===== src/rtl/vec_mbox_pkg.sv =====
// Shared constants and types for the vector coprocessor Wishbone mailbox.
// Register offsets, STATUS/CTRL bit positions and the per-channel status record.
package vec_mbox_pkg;

   localparam logic [3:0] OFS_CMD  = 4'h0;
   localparam logic [3:0] OFS_RSP  = 4'h4;
   localparam logic [3:0] OFS_STAT = 4'h8;
   localparam logic [3:0] OFS_CTRL = 4'hC;

   localparam int STAT_CMD_CNT_LSB = 0;
   localparam int STAT_RSP_CNT_LSB = 8;
   localparam int STAT_CMD_FULL    = 16;
   localparam int STAT_RSP_EMPTY   = 17;
   localparam int STAT_OVF         = 18;
   localparam int STAT_UNF         = 19;
   localparam int STAT_IRQ_EN      = 20;

   localparam int CTRL_FLUSH_CMD = 0;
   localparam int CTRL_FLUSH_RSP = 1;
   localparam int CTRL_CLR_ERR   = 2;
   localparam int CTRL_IRQ_EN    = 3;

   typedef struct packed {
      logic [7:0] cmd_count;
      logic [7:0] rsp_count;
      logic       cmd_full;
      logic       rsp_empty;
      logic       ovf;
      logic       unf;
      logic       irq_en;
   } ch_status_t;

   typedef enum logic {
      WB_IDLE = 1'b0,
      WB_ACK  = 1'b1
   } wb_state_e;

   function automatic logic [31:0] pack_status(input ch_status_t s);
      logic [31:0] w;
      w = '0;
      w[STAT_CMD_CNT_LSB +: 8] = s.cmd_count;
      w[STAT_RSP_CNT_LSB +: 8] = s.rsp_count;
      w[STAT_CMD_FULL]         = s.cmd_full;
      w[STAT_RSP_EMPTY]        = s.rsp_empty;
      w[STAT_OVF]              = s.ovf;
      w[STAT_UNF]              = s.unf;
      w[STAT_IRQ_EN]           = s.irq_en;
      return w;
   endfunction

endpackage


===== src/rtl/vec_wb_mailbox_if.sv =====
// Wishbone slave bus bundle between the management SoC and the mailbox.
interface vec_wb_mailbox_if;

   logic        wbs_stb_i;
   logic        wbs_cyc_i;
   logic        wbs_we_i;
   logic [3:0]  wbs_sel_i;
   logic [31:0] wbs_adr_i;
   logic [31:0] wbs_dat_i;
   logic        wbs_ack_o;
   logic [31:0] wbs_dat_o;

   modport master (
      output wbs_stb_i, wbs_cyc_i, wbs_we_i, wbs_sel_i, wbs_adr_i, wbs_dat_i,
      input  wbs_ack_o, wbs_dat_o
   );

   modport slave (
      input  wbs_stb_i, wbs_cyc_i, wbs_we_i, wbs_sel_i, wbs_adr_i, wbs_dat_i,
      output wbs_ack_o, wbs_dat_o
   );

endinterface


===== src/rtl/vec_mbox_fifo.sv =====
// Synchronous FIFO with flush, used for every command and response queue.
// Push when full and pop when empty are ignored; flush beats push and pop.
module vec_mbox_fifo #(
   parameter int  DATA_W = 32,
   parameter int  DEPTH  = 4,
   localparam int AW     = $clog2(DEPTH)
) (
   input  logic              clk,
   input  logic              reset,
   input  logic              push,
   input  logic              pop,
   input  logic              flush,
   input  logic [DATA_W-1:0] din,
   output logic [DATA_W-1:0] head,
   output logic              full,
   output logic              empty,
   output logic [AW:0]       count
);

   localparam int CW = AW + 1;

   logic [DATA_W-1:0] mem [DEPTH];
   logic [AW-1:0]     wr_ptr;
   logic [AW-1:0]     rd_ptr;
   logic              do_push;
   logic              do_pop;

   assign full    = (count == CW'(DEPTH));
   assign empty   = (count == '0);
   assign do_push = push & ~full;
   assign do_pop  = pop & ~empty;
   assign head    = mem[rd_ptr];

   always_ff @(posedge clk) begin
      if (reset || flush) begin
         wr_ptr <= '0;
         rd_ptr <= '0;
         count  <= '0;
      end else begin
         if (do_push) wr_ptr <= wr_ptr + AW'(1);
         if (do_pop)  rd_ptr <= rd_ptr + AW'(1);
         if (do_push && !do_pop)
            count <= count + CW'(1);
         else if (do_pop && !do_push)
            count <= count - CW'(1);
      end
   end

   // Storage is not reset; contents behind an empty count are never observed.
   always_ff @(posedge clk) begin
      if (do_push && !flush)
         mem[wr_ptr] <= din;
   end

endmodule


===== src/rtl/vec_wb_mailbox.sv =====
// Wishbone mailbox: NUM_CH channels, each with a command and a response FIFO,
// sticky overflow/underflow flags and a level interrupt on pending responses.
//
// state   | meaning
// WB_IDLE | waiting for stb&cyc to an in-window address; accepts on this edge
// WB_ACK  | ack and read data driven for exactly one cycle, no new accept
module vec_wb_mailbox
   import vec_mbox_pkg::*;
#(
   parameter int          DATA_W    = 32,
   parameter int          NUM_CH    = 2,
   parameter int          DEPTH     = 4,
   parameter logic [31:0] BASE_ADDR = 32'h3000_0000
) (
   input  logic                     clk,
   input  logic                     reset,
   vec_wb_mailbox_if.slave          wb,
   output logic [NUM_CH-1:0]        cmd_val,
   input  logic [NUM_CH-1:0]        cmd_rdy,
   output logic [NUM_CH*DATA_W-1:0] cmd_msg,
   input  logic [NUM_CH-1:0]        rsp_val,
   output logic [NUM_CH-1:0]        rsp_rdy,
   input  logic [NUM_CH*DATA_W-1:0] rsp_msg,
   output logic [NUM_CH-1:0]        irq
);

   localparam int          AW        = $clog2(DEPTH);
   localparam logic [31:0] WIN_BYTES = 32'(NUM_CH * 16);

   wb_state_e   state_q;
   wb_state_e   state_d;
   logic        accept;
   logic [31:0] ofs;
   logic [3:0]  reg_ofs;
   logic        in_window;
   logic [31:0] rd_data;
   logic [31:0] dat_q;
   logic        unused_sel;

   logic [NUM_CH-1:0] ch_hit;
   logic [NUM_CH-1:0] cmd_push;
   logic [NUM_CH-1:0] cmd_pop;
   logic [NUM_CH-1:0] rsp_push;
   logic [NUM_CH-1:0] rsp_pop;
   logic [NUM_CH-1:0] ctrl_wr;
   logic [NUM_CH-1:0] cmd_full;
   logic [NUM_CH-1:0] cmd_empty;
   logic [NUM_CH-1:0] rsp_full;
   logic [NUM_CH-1:0] rsp_empty;
   logic [NUM_CH-1:0] ovf_q;
   logic [NUM_CH-1:0] unf_q;
   logic [NUM_CH-1:0] irq_en_q;

   logic [AW:0]                   cmd_count [NUM_CH];
   logic [AW:0]                   rsp_count [NUM_CH];
   logic [NUM_CH-1:0][DATA_W-1:0] cmd_head;
   logic [NUM_CH-1:0][DATA_W-1:0] rsp_head;
   ch_status_t                    ch_stat   [NUM_CH];

   // Byte lanes are ignored: every access is treated as a full word.
   assign unused_sel = ^wb.wbs_sel_i;

   assign ofs       = wb.wbs_adr_i - BASE_ADDR;
   assign reg_ofs   = ofs[3:0];
   assign in_window = (wb.wbs_adr_i >= BASE_ADDR) && (ofs < WIN_BYTES);

   always_ff @(posedge clk) begin
      if (reset) begin
         state_q <= WB_IDLE;
         dat_q   <= '0;
      end else begin
         state_q <= state_d;
         dat_q   <= accept ? rd_data : '0;
      end
   end

   always_comb begin
      state_d = state_q;
      accept  = 1'b0;
      case (state_q)
         WB_IDLE: begin
            accept = wb.wbs_stb_i & wb.wbs_cyc_i & in_window;
            if (accept) state_d = WB_ACK;
         end
         WB_ACK:  state_d = WB_IDLE;
         default: state_d = WB_IDLE;
      endcase
   end

   assign wb.wbs_ack_o = (state_q == WB_ACK);
   assign wb.wbs_dat_o = dat_q;

   for (genvar c = 0; c < NUM_CH; c++) begin : g_ch
      logic ovf_r;
      logic unf_r;
      logic irq_en_r;

      assign ch_hit[c]   = in_window && (ofs[31:4] == 28'(c));
      assign cmd_push[c] = accept & ch_hit[c] & wb.wbs_we_i & (reg_ofs == OFS_CMD);
      assign rsp_pop[c]  = accept & ch_hit[c] & ~wb.wbs_we_i & (reg_ofs == OFS_RSP);
      assign ctrl_wr[c]  = accept & ch_hit[c] & wb.wbs_we_i & (reg_ofs == OFS_CTRL);
      assign cmd_pop[c]  = cmd_val[c] & cmd_rdy[c];
      assign rsp_push[c] = rsp_val[c] & rsp_rdy[c];

      vec_mbox_fifo #(.DATA_W(DATA_W), .DEPTH(DEPTH)) u_cmd_fifo (
         .clk   (clk),
         .reset (reset),
         .push  (cmd_push[c]),
         .pop   (cmd_pop[c]),
         .flush (ctrl_wr[c] & wb.wbs_dat_i[CTRL_FLUSH_CMD]),
         .din   (DATA_W'(wb.wbs_dat_i)),
         .head  (cmd_head[c]),
         .full  (cmd_full[c]),
         .empty (cmd_empty[c]),
         .count (cmd_count[c])
      );

      vec_mbox_fifo #(.DATA_W(DATA_W), .DEPTH(DEPTH)) u_rsp_fifo (
         .clk   (clk),
         .reset (reset),
         .push  (rsp_push[c]),
         .pop   (rsp_pop[c]),
         .flush (ctrl_wr[c] & wb.wbs_dat_i[CTRL_FLUSH_RSP]),
         .din   (rsp_msg[c*DATA_W +: DATA_W]),
         .head  (rsp_head[c]),
         .full  (rsp_full[c]),
         .empty (rsp_empty[c]),
         .count (rsp_count[c])
      );

      // Flags see pre-edge fullness, so a same-edge coprocessor pop cannot save a write.
      always_ff @(posedge clk) begin
         if (reset) begin
            ovf_r    <= 1'b0;
            unf_r    <= 1'b0;
            irq_en_r <= 1'b0;
         end else begin
            if (ctrl_wr[c]) begin
               irq_en_r <= wb.wbs_dat_i[CTRL_IRQ_EN];
               if (wb.wbs_dat_i[CTRL_CLR_ERR]) begin
                  ovf_r <= 1'b0;
                  unf_r <= 1'b0;
               end
            end
            if (cmd_push[c] && cmd_full[c]) ovf_r <= 1'b1;
            if (rsp_pop[c] && rsp_empty[c]) unf_r <= 1'b1;
         end
      end

      assign ovf_q[c]    = ovf_r;
      assign unf_q[c]    = unf_r;
      assign irq_en_q[c] = irq_en_r;

      assign ch_stat[c].cmd_count = 8'(cmd_count[c]);
      assign ch_stat[c].rsp_count = 8'(rsp_count[c]);
      assign ch_stat[c].cmd_full  = cmd_full[c];
      assign ch_stat[c].rsp_empty = rsp_empty[c];
      assign ch_stat[c].ovf       = ovf_r;
      assign ch_stat[c].unf       = unf_r;
      assign ch_stat[c].irq_en    = irq_en_r;
   end

   always_comb begin
      rd_data = '0;
      for (int i = 0; i < NUM_CH; i++) begin
         if (ch_hit[i] && !wb.wbs_we_i) begin
            case (reg_ofs)
               OFS_RSP:  rd_data = rsp_empty[i] ? '0 : 32'(rsp_head[i]);
               OFS_STAT: rd_data = pack_status(ch_stat[i]);
               OFS_CTRL: rd_data = {31'b0, irq_en_q[i]};
               default:  rd_data = '0;
            endcase
         end
      end
   end

   assign cmd_val = ~cmd_empty;
   assign cmd_msg = cmd_head;
   assign rsp_rdy = ~rsp_full;
   assign irq     = irq_en_q & ~rsp_empty;

endmodule


===== src/flat_wrapper.sv =====
// flat-port wrapper written by rule: the top's interface ports become plain ports
module vec_wb_mailbox_flat import vec_mbox_pkg::*;
#(
   parameter int          DATA_W    = 32,
   parameter int          NUM_CH    = 2,
   parameter int          DEPTH     = 4,
   parameter logic [31:0] BASE_ADDR = 32'h3000_0000
)
  (clk, reset, cmd_val, cmd_rdy, cmd_msg, rsp_val, rsp_rdy, rsp_msg, irq, wb_wbs_stb_i, wb_wbs_cyc_i, wb_wbs_we_i, wb_wbs_sel_i, wb_wbs_adr_i, wb_wbs_dat_i, wb_wbs_ack_o, wb_wbs_dat_o);
  vec_wb_mailbox_if wb_i ();
  input  logic clk;
  input  logic reset;
  output logic [NUM_CH-1:0] cmd_val;
  input  logic [NUM_CH-1:0] cmd_rdy;
  output logic [NUM_CH*DATA_W-1:0] cmd_msg;
  input  logic [NUM_CH-1:0] rsp_val;
  output logic [NUM_CH-1:0] rsp_rdy;
  input  logic [NUM_CH*DATA_W-1:0] rsp_msg;
  output logic [NUM_CH-1:0] irq;
  input wire logic [$bits(wb_i.wbs_stb_i)-1:0] wb_wbs_stb_i;
  input wire logic [$bits(wb_i.wbs_cyc_i)-1:0] wb_wbs_cyc_i;
  input wire logic [$bits(wb_i.wbs_we_i)-1:0] wb_wbs_we_i;
  input wire logic [$bits(wb_i.wbs_sel_i)-1:0] wb_wbs_sel_i;
  input wire logic [$bits(wb_i.wbs_adr_i)-1:0] wb_wbs_adr_i;
  input wire logic [$bits(wb_i.wbs_dat_i)-1:0] wb_wbs_dat_i;
  output wire logic [$bits(wb_i.wbs_ack_o)-1:0] wb_wbs_ack_o;
  output wire logic [$bits(wb_i.wbs_dat_o)-1:0] wb_wbs_dat_o;
  assign wb_i.wbs_stb_i = wb_wbs_stb_i;
  assign wb_i.wbs_cyc_i = wb_wbs_cyc_i;
  assign wb_i.wbs_we_i = wb_wbs_we_i;
  assign wb_i.wbs_sel_i = wb_wbs_sel_i;
  assign wb_i.wbs_adr_i = wb_wbs_adr_i;
  assign wb_i.wbs_dat_i = wb_wbs_dat_i;
  assign wb_wbs_ack_o = wb_i.wbs_ack_o;
  assign wb_wbs_dat_o = wb_i.wbs_dat_o;
  vec_wb_mailbox #(.DATA_W(DATA_W), .NUM_CH(NUM_CH), .DEPTH(DEPTH), .BASE_ADDR(BASE_ADDR)) u_core (.clk(clk), .reset(reset), .wb(wb_i), .cmd_val(cmd_val), .cmd_rdy(cmd_rdy), .cmd_msg(cmd_msg), .rsp_val(rsp_val), .rsp_rdy(rsp_rdy), .rsp_msg(rsp_msg), .irq(irq));
endmodule

===== config.mk =====
export PLATFORM = asap7
export DESIGN_NAME = vec_wb_mailbox_flat
export DESIGN_NICKNAME = d
export VERILOG_FILES = /design/src/rtl/vec_mbox_pkg.sv /design/src/rtl/vec_wb_mailbox_if.sv /design/src/rtl/vec_mbox_fifo.sv /design/src/rtl/vec_wb_mailbox.sv /design/src/flat_wrapper.sv
export SDC_FILE = /design/constraint.sdc
export NUM_CORES = 1
export LEC_CHECK = 0
export ABC_AREA = 0
export BUFFER_PORTS_ARGS = -buffer_cell BUFx3_ASAP7_75t_R
export CORE_UTILIZATION = 60
export CORNER = BC
export CTS_BUF_LIST = BUFx16f_ASAP7_75t_R
export DETAILED_ROUTE_END_ITERATION = 8
export GPL_TIMING_DRIVEN = 0
export PLACE_DENSITY = 0.8
export SKIP_CTS_REPAIR_TIMING = 1
export SYNTH_ARGS = -nofsm -noshare
export SYNTH_HDL_FRONTEND = slang
export SYNTH_SLANG_ARGS = --single-unit

===== constraint.sdc =====
# times in ps, capacitances in fF
create_clock -name clk -period 400 [get_ports clk]
set_input_delay 40 -clock clk [delete_from_list [all_inputs] [get_ports clk]]
set_output_delay 40 -clock clk [all_outputs]
set_load 10 [all_outputs]

==> impl_metrics.py, run 1 <==
metrics = {
    "detailed_routing": {
        "viasPerCell": 7.60,
        "post_drt_wl_per_cell_um": 2.41,
        "drc_errors": 0,
        "first_pass_iters": 5,
        "drtIter0Drc": 619,
        "wl_m2_mm": 3.16,
        "wl_m3_mm": 4.60,
        "routed-wl-m4_mm": 1.01,
        "wl_mm": 9.07,
        "ant_nets": 0,
        "vias": 28500,
    },
    "placed_design": {
        "detailedPlace.worstSlack_ps": 84.3,
        "place.gp.congestion": 0.606,
        "dpl.hpwl_mm": 6.57,
        "dp.cells": 3544,
        "io_buffers": 235,
    },
    "global_routing": {
        "grt_busiest_layer": "M2",
        "use_m3_pct": 29.9,
        "grt_pass1_vias": 25100,
        "use_m4_pct": 2.95,
        "use_m2_pct": 31.1,
        "grt-ovfl-total": 0,
        "track_usage_pct": 13.8,
        "grt_pass1_wl_mm": 13.5,
        "grt_max_degree": 25,
    },
    "min_path": {
        "hold-path-endpoint": "u_core.g_ch[1].u_rsp_fifo.mem[3][10]$_DFFE_PP_",
        "holdPathStages": 3,
        "min_from": "rsp_msg[42]",
        "hold_class": "input port to flip-flop",
    },
    "worst_setup_path": {
        "end_kind": "primary output",
        "crit_path_start_kind": "flip-flop",
        "r2r-end": "u_core.g_ch[0].u_cmd_fifo.mem[2][18]$_DFFE_PP_",
        "cp.required_ps": 360,
        "rrSetupSlack_ps": 130,
        "cp.arrival_ps": 251,
        "cp_max_fo": 10,
        "r2r_start": "u_core.wb.wbs_ack_o$_SDFF_PP0_",
        "reg2reg_depth": 8,
        "worstSetupPathType": "flip-flop to primary output",
    },
    "clock_network": {
        "numClockSinks": 587,
        "htree_levels": 1,
        "cts.path.max_buffers": 3,
        "clk_pin_slew_worst_paths_ps": 15,
        "clk_latency_ps": 67,
        "cts_buffers": 30,
        "root_buffer": "BUFx16f",
        "cts_tree": "built",
    },
    "synth": {
        "synth_area_um2": 388,
        "syn_inst": 3076,
        "ys_warn_count": 1,
        "synth_seq_area_share_pct": 44.2,
        "yosysUniqueCellTypes": 25,
        "syn_nets": 3217,
        "synth_seq_cells": 587,
        "avgSynthCellArea_um2": 0.126,
    },
    "pwr": {
        "p_leak_nw": 307,
        "power_mw": 5.73,
        "peakVddDrop_mv": 5.81,
        "p_per_area_nw_per_um2": 13000,
    },
    "outcome": {
        "status": "completed",
    },
    "die": {
        "rows": 93,
        "die-area_um2": 752,
        "die-height_um": 27.4,
        "start_util_pct": 60.8,
        "die_w_um": 27.4,
        "core_um2": 637,
        "ios": 244,
    },
    "timing": {
        "fin_skew_ps": 8.01,
        "period_needed_ps": 291,
        "finalWorstSetupSlack_ps": 109,
        "drv_slew": 0,
        "rsz0062_at_grt": "false",
        "slew_headroom_pct": 83.4,
        "hold_violations": 0,
        "fin_setup_tns_ps": 0,
        "min_period_over_period_pct": 72.6,
        "timing.fmax_mhz": 3440,
        "tightestPinTransition_ps": 53.2,
        "setup_viol": 0,
    },
    "final_layout": {
        "multi_input_area_um2": 183,
        "n_fill_cell": 3250,
        "nets": 3644,
        "drive_gt1_share_pct": 34.7,
        "areaGrowthSynthToFinish_pct": 13.2,
        "register_area_um2": 171,
        "antenna_cells": 0,
        "fin_cells": 3757,
    },
    "job": {
        "drv_cap": 0,
    },
}
## cells in the final DEF, fill, tap and decap left out
master and count:
AO221x1 21, OA21x2 342, AOI21x1 8, NOR3x1 6, INVx2 10, OR2x2 11
AND4x1 6, AND2x2 20, NOR2x1 349, BUFx3 293, BUFx2 296, OAI22x1 1
OA211x2 178, AND3x1 38, INVx1 342, INVx3 2, OR4x1 27, XOR2x2 2
BUFx16f 34, DFFHQNx1 587, NAND2x1 441, OR3x1 17, XNOR2x2 9, OR5x1 7
NAND3x1 1, OAI21x1 9, AO21x1 440, CKINVDCx6p67 1, BUFx6f 26
## Yosys cell counts, drive strengths merged
cell / instances / area, µm²
AND2: 20 / 1.75
AND3: 38 / 3.32
AND4: 6 / 0.612
AO21: 440 / 38.5
AO221: 21 / 3.06
AOI21: 8 / 0.933
BUF: 220 / 18.8
DFFHQN: 587 / 171
INV: 336 / 14.7
NAND2: 441 / 38.6
NAND3: 1 / 0.160
NOR2: 349 / 30.5
NOR3: 6 / 0.962
OA21: 342 / 34.9
OA211: 178 / 20.8
OAI21: 9 / 1.05
OAI22: 1 / 0.146
OR2: 11 / 0.962
OR3: 17 / 1.49
OR4: 27 / 2.76
OR5: 7 / 0.816
XNOR2: 9 / 1.44
XOR2: 2 / 0.321
## critical path, stage by stage (launching register included)
cell and delay (ps):
DFFHQNx1 40, BUFx2 28, BUFx2 37, NAND2x1 8
OA211x2 27, AO21x1 18, BUFx3 22
## state kept, by name, summed over array words and instances (netlist names), 4 cells and up, named ones only
name and flops:
u_core.g_ch.u_cmd_fifo.mem 256, u_core.g_ch.u_cmd_fifo.count 6, u_core.g_ch.u_cmd_fifo.wr_ptr 4, u_core.g_ch.u_cmd_fifo.rd_ptr 4
u_core.g_ch.u_rsp_fifo.count 6, u_core.g_ch.u_rsp_fifo.wr_ptr 4, u_core.g_ch.u_rsp_fifo.rd_ptr 4, u_core.wb.wbs_dat_o 32
u_core.g_ch.u_rsp_fifo.mem 256
## metal layers
layer,part of all wire (%),vias to the layer above
M6,0,0
M5,3.2,0
M4,11,207
M7,0,-
M1,-,10900
M3,51,1945
M2,35,15500
## area by class of cell
class / count / area share [%]
Multi-Input combinational cell: 1933 / 41.7
Sequential cell: 587 / 39.0
Timing Repair Buffer: 395 / 7.34
Buffer: 220 / 4.28
Inverter: 336 / 3.35
Clock buffer: 34 / 2.48
Tap cell: 233 / 1.55
Clock inverter: 19 / 0.306
## worst max-delay path by stage
stage | start | end | slack, ps | cells after the start
after floorplan | wb_wbs_adr_i[25] | u_core.g_ch[1].u_cmd_fifo.mem[1][3]$_DFFE_PP_ | 130 | 9
after global placement | wb_wbs_adr_i[25] | u_core.g_ch[0].u_cmd_fifo.mem[2][14]$_DFFE_PP_ | 85 | 10
after detailed placement | wb_wbs_adr_i[25] | u_core.g_ch[0].u_cmd_fifo.mem[2][18]$_DFFE_PP_ | 84 | 10
after CTS | flip-flop | cmd_msg[2] | 103 | 5
after global routing | flip-flop | cmd_msg[24] | 101 | 5
final | flip-flop | cmd_msg[24] | 109 | 6
## stage by stage
step | area, µm² | utilization [%] | hold slack [ps]
6_report | 439 | 68.9 | 1.37
3_5_place_dp | 415 | 65.1 | 44.7
4_1_cts | 427 | 67.0 | -18.7
2_1_floorplan | 388 | - | 43.6
3_3_place_gp | 415 | 65.1 | 44.8
5_1_grt | 439 | 68.9 | -0.199
## power breakdown
part | switching, mW | leakage [nW] | internal (mW)
logic | 0.424 | 212 | 0.599
clock network | 0.781 | 11.7 | 0.793
registers | 0.287 | 83.0 | 2.84
total | 1.49 | 307 | 4.23
## cell families after synthesis
kind of cell,Yosys count,synth area share [%]
simple gates,923,21.1
flops,587,44.2
compound gates,999,25.6
buf+inv,556,8.63
xor+xnor,11,0.455
Power figures use the tool's default switching activity.
==> run 2, diff against run 1 <==
--- a/config.mk
+++ b/config.mk
@@ -5,14 +5,14 @@
 export SDC_FILE = /design/constraint.sdc
 export NUM_CORES = 1
 export LEC_CHECK = 0
-export ABC_AREA = 0
+export ABC_AREA = 1
 export BUFFER_PORTS_ARGS = -buffer_cell BUFx3_ASAP7_75t_R
-export CORE_UTILIZATION = 60
+export CORE_UTILIZATION = 55
 export CORNER = BC
 export CTS_BUF_LIST = BUFx16f_ASAP7_75t_R
 export DETAILED_ROUTE_END_ITERATION = 8
 export GPL_TIMING_DRIVEN = 0
-export PLACE_DENSITY = 0.8
+export PLACE_DENSITY = 0.77
 export SKIP_CTS_REPAIR_TIMING = 1
 export SYNTH_ARGS = -nofsm -noshare
 export SYNTH_HDL_FRONTEND = slang
==> constraint.sdc (replaced) <==
# times in ps, capacitances in fF
create_clock -name clk -period 250 [get_ports clk]
set_input_delay 25 -clock clk [delete_from_list [all_inputs] [get_ports clk]]
set_output_delay 25 -clock clk [all_outputs]
set_load 10 [all_outputs]
==> run 2 against run 1 <==
Compared with the run above:
- worst setup slack got worse by 120 ps
- clock power up 59%
- non-clock buffer count up 121
- global-route usage down 0.92 points
- die area rose by 14%
- power rose by 56%
- register-to-register slack worse by 140 ps
- flip-flop and latch count unchanged
- the flow now finishes with violations (setup timing)
- critical path depth unchanged
- critical path type unchanged
- final cell count is 12% higher
==> impl_metrics.py, run 2 <==
metrics = {
    "outcome": {
        "status": "finished, violations left",
        "violations": "setup timing",
    },
    "synth": {
        "syn_inst": 3375,
        "synth_seq_area_share_pct": 41.8,
        "avgSynthCellArea_um2": 0.121,
        "ys_warn_count": 1,
        "syn_nets": 3516,
        "synthFlopType": "DFFHQNx1",
        "yosysMostFrequentCell": "AO21x1",
        "synth_area_leaders": "DFFHQNx1 42%, AO21x1 17%, OAI21x1 10%",
        "async_reset_ff_share_pct": 0,
        "yosysUniqueCellTypes": 31,
        "synthTopCellsByCount": "797 x AO21x1, 587 x DFFHQNx1, 550 x INVx1",
        "synth_top_area_share_pct": 41.8,
        "yosys.area.top_type": "DFFHQNx1",
        "synth_area_um2": 409,
        "synth_seq_cells": 587,
    },
    "timing": {
        "tightestPinTransition_ps": 107,
        "slew_headroom_pct": 66.6,
        "fin_skew_ps": 10.2,
        "min_period_over_period_pct": 103,
        "worst_hold_slack_ps": 1.74,
        "drv_slew": 0,
        "period_needed_ps": 257,
        "hold_violations": 0,
        "finalWorstSetupSlack_ps": -6.98,
        "rsz0062_at_grt": "true",
        "setup_viol": 141,
        "timing.fmax_mhz": 3890,
    },
    "pwr": {
        "power_frac_seq_pct": 52.6,
        "combinationalPowerShare_pct": 19.6,
        "power_mw": 8.95,
        "p_per_area_nw_per_um2": 18500,
        "power_switching_mw": 2.61,
        "clkPwrFrac_pct": 27.8,
        "p_leak_nw": 323,
        "peakVddDrop_mv": 15.6,
        "power.internal_mw": 6.34,
        "power.share.switching_pct": 29.1,
    },
    "min_path": {
        "holdPathStages": 4,
        "hold_class": "input port to flip-flop",
    },
    "worst_setup_path": {
        "cp_slowest_stage_delay_ps": 55,
        "cp.arrival_ps": 232,
        "reg2reg_depth": 11,
        "worstSetupPathType": "flip-flop to primary output",
        "crit_path_end": "cmd_msg[36]",
        "cp_cell_sequence": "INVx4, BUFx6f, AO21x1, AO21x1, NAND2x1, BUFx6f",
        "crit_path_start_kind": "flip-flop",
        "cp_top_family": "flip-flops",
        "end_kind": "primary output",
        "cp_max_fo": 8,
        "crit_buf_inv": 3,
        "crit_slowest_cell": "DFFHQNx2",
        "cp.required_ps": 225,
        "r2r_start": "u_core.wb.wbs_ack_o$_SDFF_PP0_",
        "worst-path-stages": 6,
        "rrSetupSlack_ps": -7,
        "r2r-end": "u_core.g_ch[1].u_cmd_fifo.mem[2][5]$_DFFE_PP_",
    },
    "die": {
        "core_um2": 735,
        "die-height_um": 29.3,
        "ios": 244,
        "die-area_um2": 858,
        "die_w_um": 29.3,
        "start_util_pct": 55.7,
        "rows": 100,
    },
    "placed_design": {
        "dpl.hpwl_mm": 7.04,
        "place.gp.congestion": 0.586,
        "io_buffers": 235,
        "dpl_cell_area_um2": 437,
    },
    "detailed_routing": {
        "viasPerCell": 7.21,
        "drc_errors": 0,
        "first_pass_iters": 4,
        "ant_nets": 0,
        "wl_mm": 10.1,
        "vias": 30500,
        "drtIter0Drc": 510,
        "post_drt_wl_per_cell_um": 2.40,
    },
    "clock_network": {
        "htree_levels": 1,
        "clk_pin_slew_worst_paths_ps": 16,
        "cts_buffers": 31,
        "cts.path.max_buffers": 3,
        "numClockSinks": 587,
        "clk_latency_ps": 70,
        "cts_tree": "built",
        "root_buffer": "BUFx16f",
    },
    "final_layout": {
        "mostFrequentLayoutCells": "796 x AO21x1, 581 x DFFHQNx1, 548 x INVx1",
        "areaGrowthSynthToFinish_pct": 18.1,
        "fin_util_pct": 65.8,
        "nets": 4093,
        "n_fill_cell": 3836,
        "fin_area_um2": 483,
        "final_common_cell": "AO21x1",
        "antenna_cells": 0,
        "drive_gt1_share_pct": 23.4,
    },
    "global_routing": {
        "grt-ovfl-total": 0,
        "grt_pass1_vias": 26100,
        "grt_pass1_wl_mm": 14.2,
        "track_usage_pct": 12.9,
        "grt_max_degree": 24,
    },
    "job": {
        "drv_cap": 0,
    },
}
-- run 2: worst min path at each step --
stage,startpoint,end,slack [ps]
floorplan,rsp_msg[32],u_core.g_ch[1].u_rsp_fifo.mem[1][0]$_DFFE_PP_,26
global placement,u_core.g_ch[1].u_rsp_fifo.mem[3][11]$_DFFE_PP_,u_core.g_ch[1].u_rsp_fifo.mem[3][11]$_DFFE_PP_,34
detailed placement,u_core.g_ch[1].u_rsp_fifo.mem[3][12]$_DFFE_PP_,u_core.g_ch[1].u_rsp_fifo.mem[3][12]$_DFFE_PP_,34
CTS,rsp_msg[56],u_core.g_ch[1].u_rsp_fifo.mem[1][24]$_DFFE_PP_,-35
global route,rsp_msg[33],u_core.g_ch[1].u_rsp_fifo.mem[1][1]$_DFFE_PP_,0.07
finish,rsp_val[1],u_core.g_ch[1].u_rsp_fifo.wr_ptr[0]$_SDFFE_PP0P_,2
-- run 2: cell type report --
type / instances / area [µm²] / share of cell area, %
clock buffer: 32 / 10.3 / 2.12
sequential: 587 / 171 / 35.4
timing repair buffer: 537 / 48.3 / 10.0
buffer: 199 / 21.3 / 4.40
inverter: 554 / 24.5 / 5.06
tap: 251 / 7.32 / 1.51
multi-input combinational: 2040 / 199 / 41.2
clock inverter: 23 / 1.43 / 0.296
timing repair inverter: 2 / 0.117 / 0.0241
-- run 2: per-stage QoR --
step	std cells	setup TNS, ps	setup slack [ps]
after floorplan	3375	0	14.9
after global placement	3861	-8096	-26.4
after detailed placement	3861	-8391	-27.5
after CTS	3916	-6549	-37.2
after global routing	4225	-2545	-12.8
final	4225	-322	-6.98
-- run 2: tightest hold or removal path, delay by kind of cell --
kind	cells	cell delay, ps
and+or+nand+nor	1	15
buffers and inverters	2	23
AOI/OAI and AO/OA	1	17
-- run 2: layer usage --
| layer | up-vias | global-route usage (%) | wire (µm) |
|---|---|---|---|
| M1 | 11900 | - | - |
| M2 | 16400 | 29.5 | 3560 |
| M3 | 1865 | 27.7 | 5210 |
| M4 | 226 | 2.66 | 1040 |
| M5 | 0 | 2.66 | 330 |
| M6 | 0 | 0 | 0 |
| M7 | - | 0 | 0 |
-- run 2: cell families (layout without fill, tap and decap cells) --
family | after synthesis | count (layout) | share of synthesized area (%)
XOR/XNOR | 3 | 3 | 0.118
flip-flops | 587 | 587 | 41.8
AND/OR/NAND/NOR | 776 | 782 | 17.6
buffers and inverters | 754 | 1347 | 10.3
AO/OA/AOI/OAI | 1255 | 1255 | 30.2
-- run 2: power groups by stage --
stage / registers [mW] / logic, mW / clock network [mW]
after global routing: 4.73 / 1.83 / 2.58
after global placement: 4.81 / 1.56 / 0
after detailed placement: 4.82 / 1.58 / 0
after floorplan: 4.78 / 1.29 / 0
final: 4.70 / 1.76 / 2.49
after CTS: 4.71 / 1.58 / 2.49
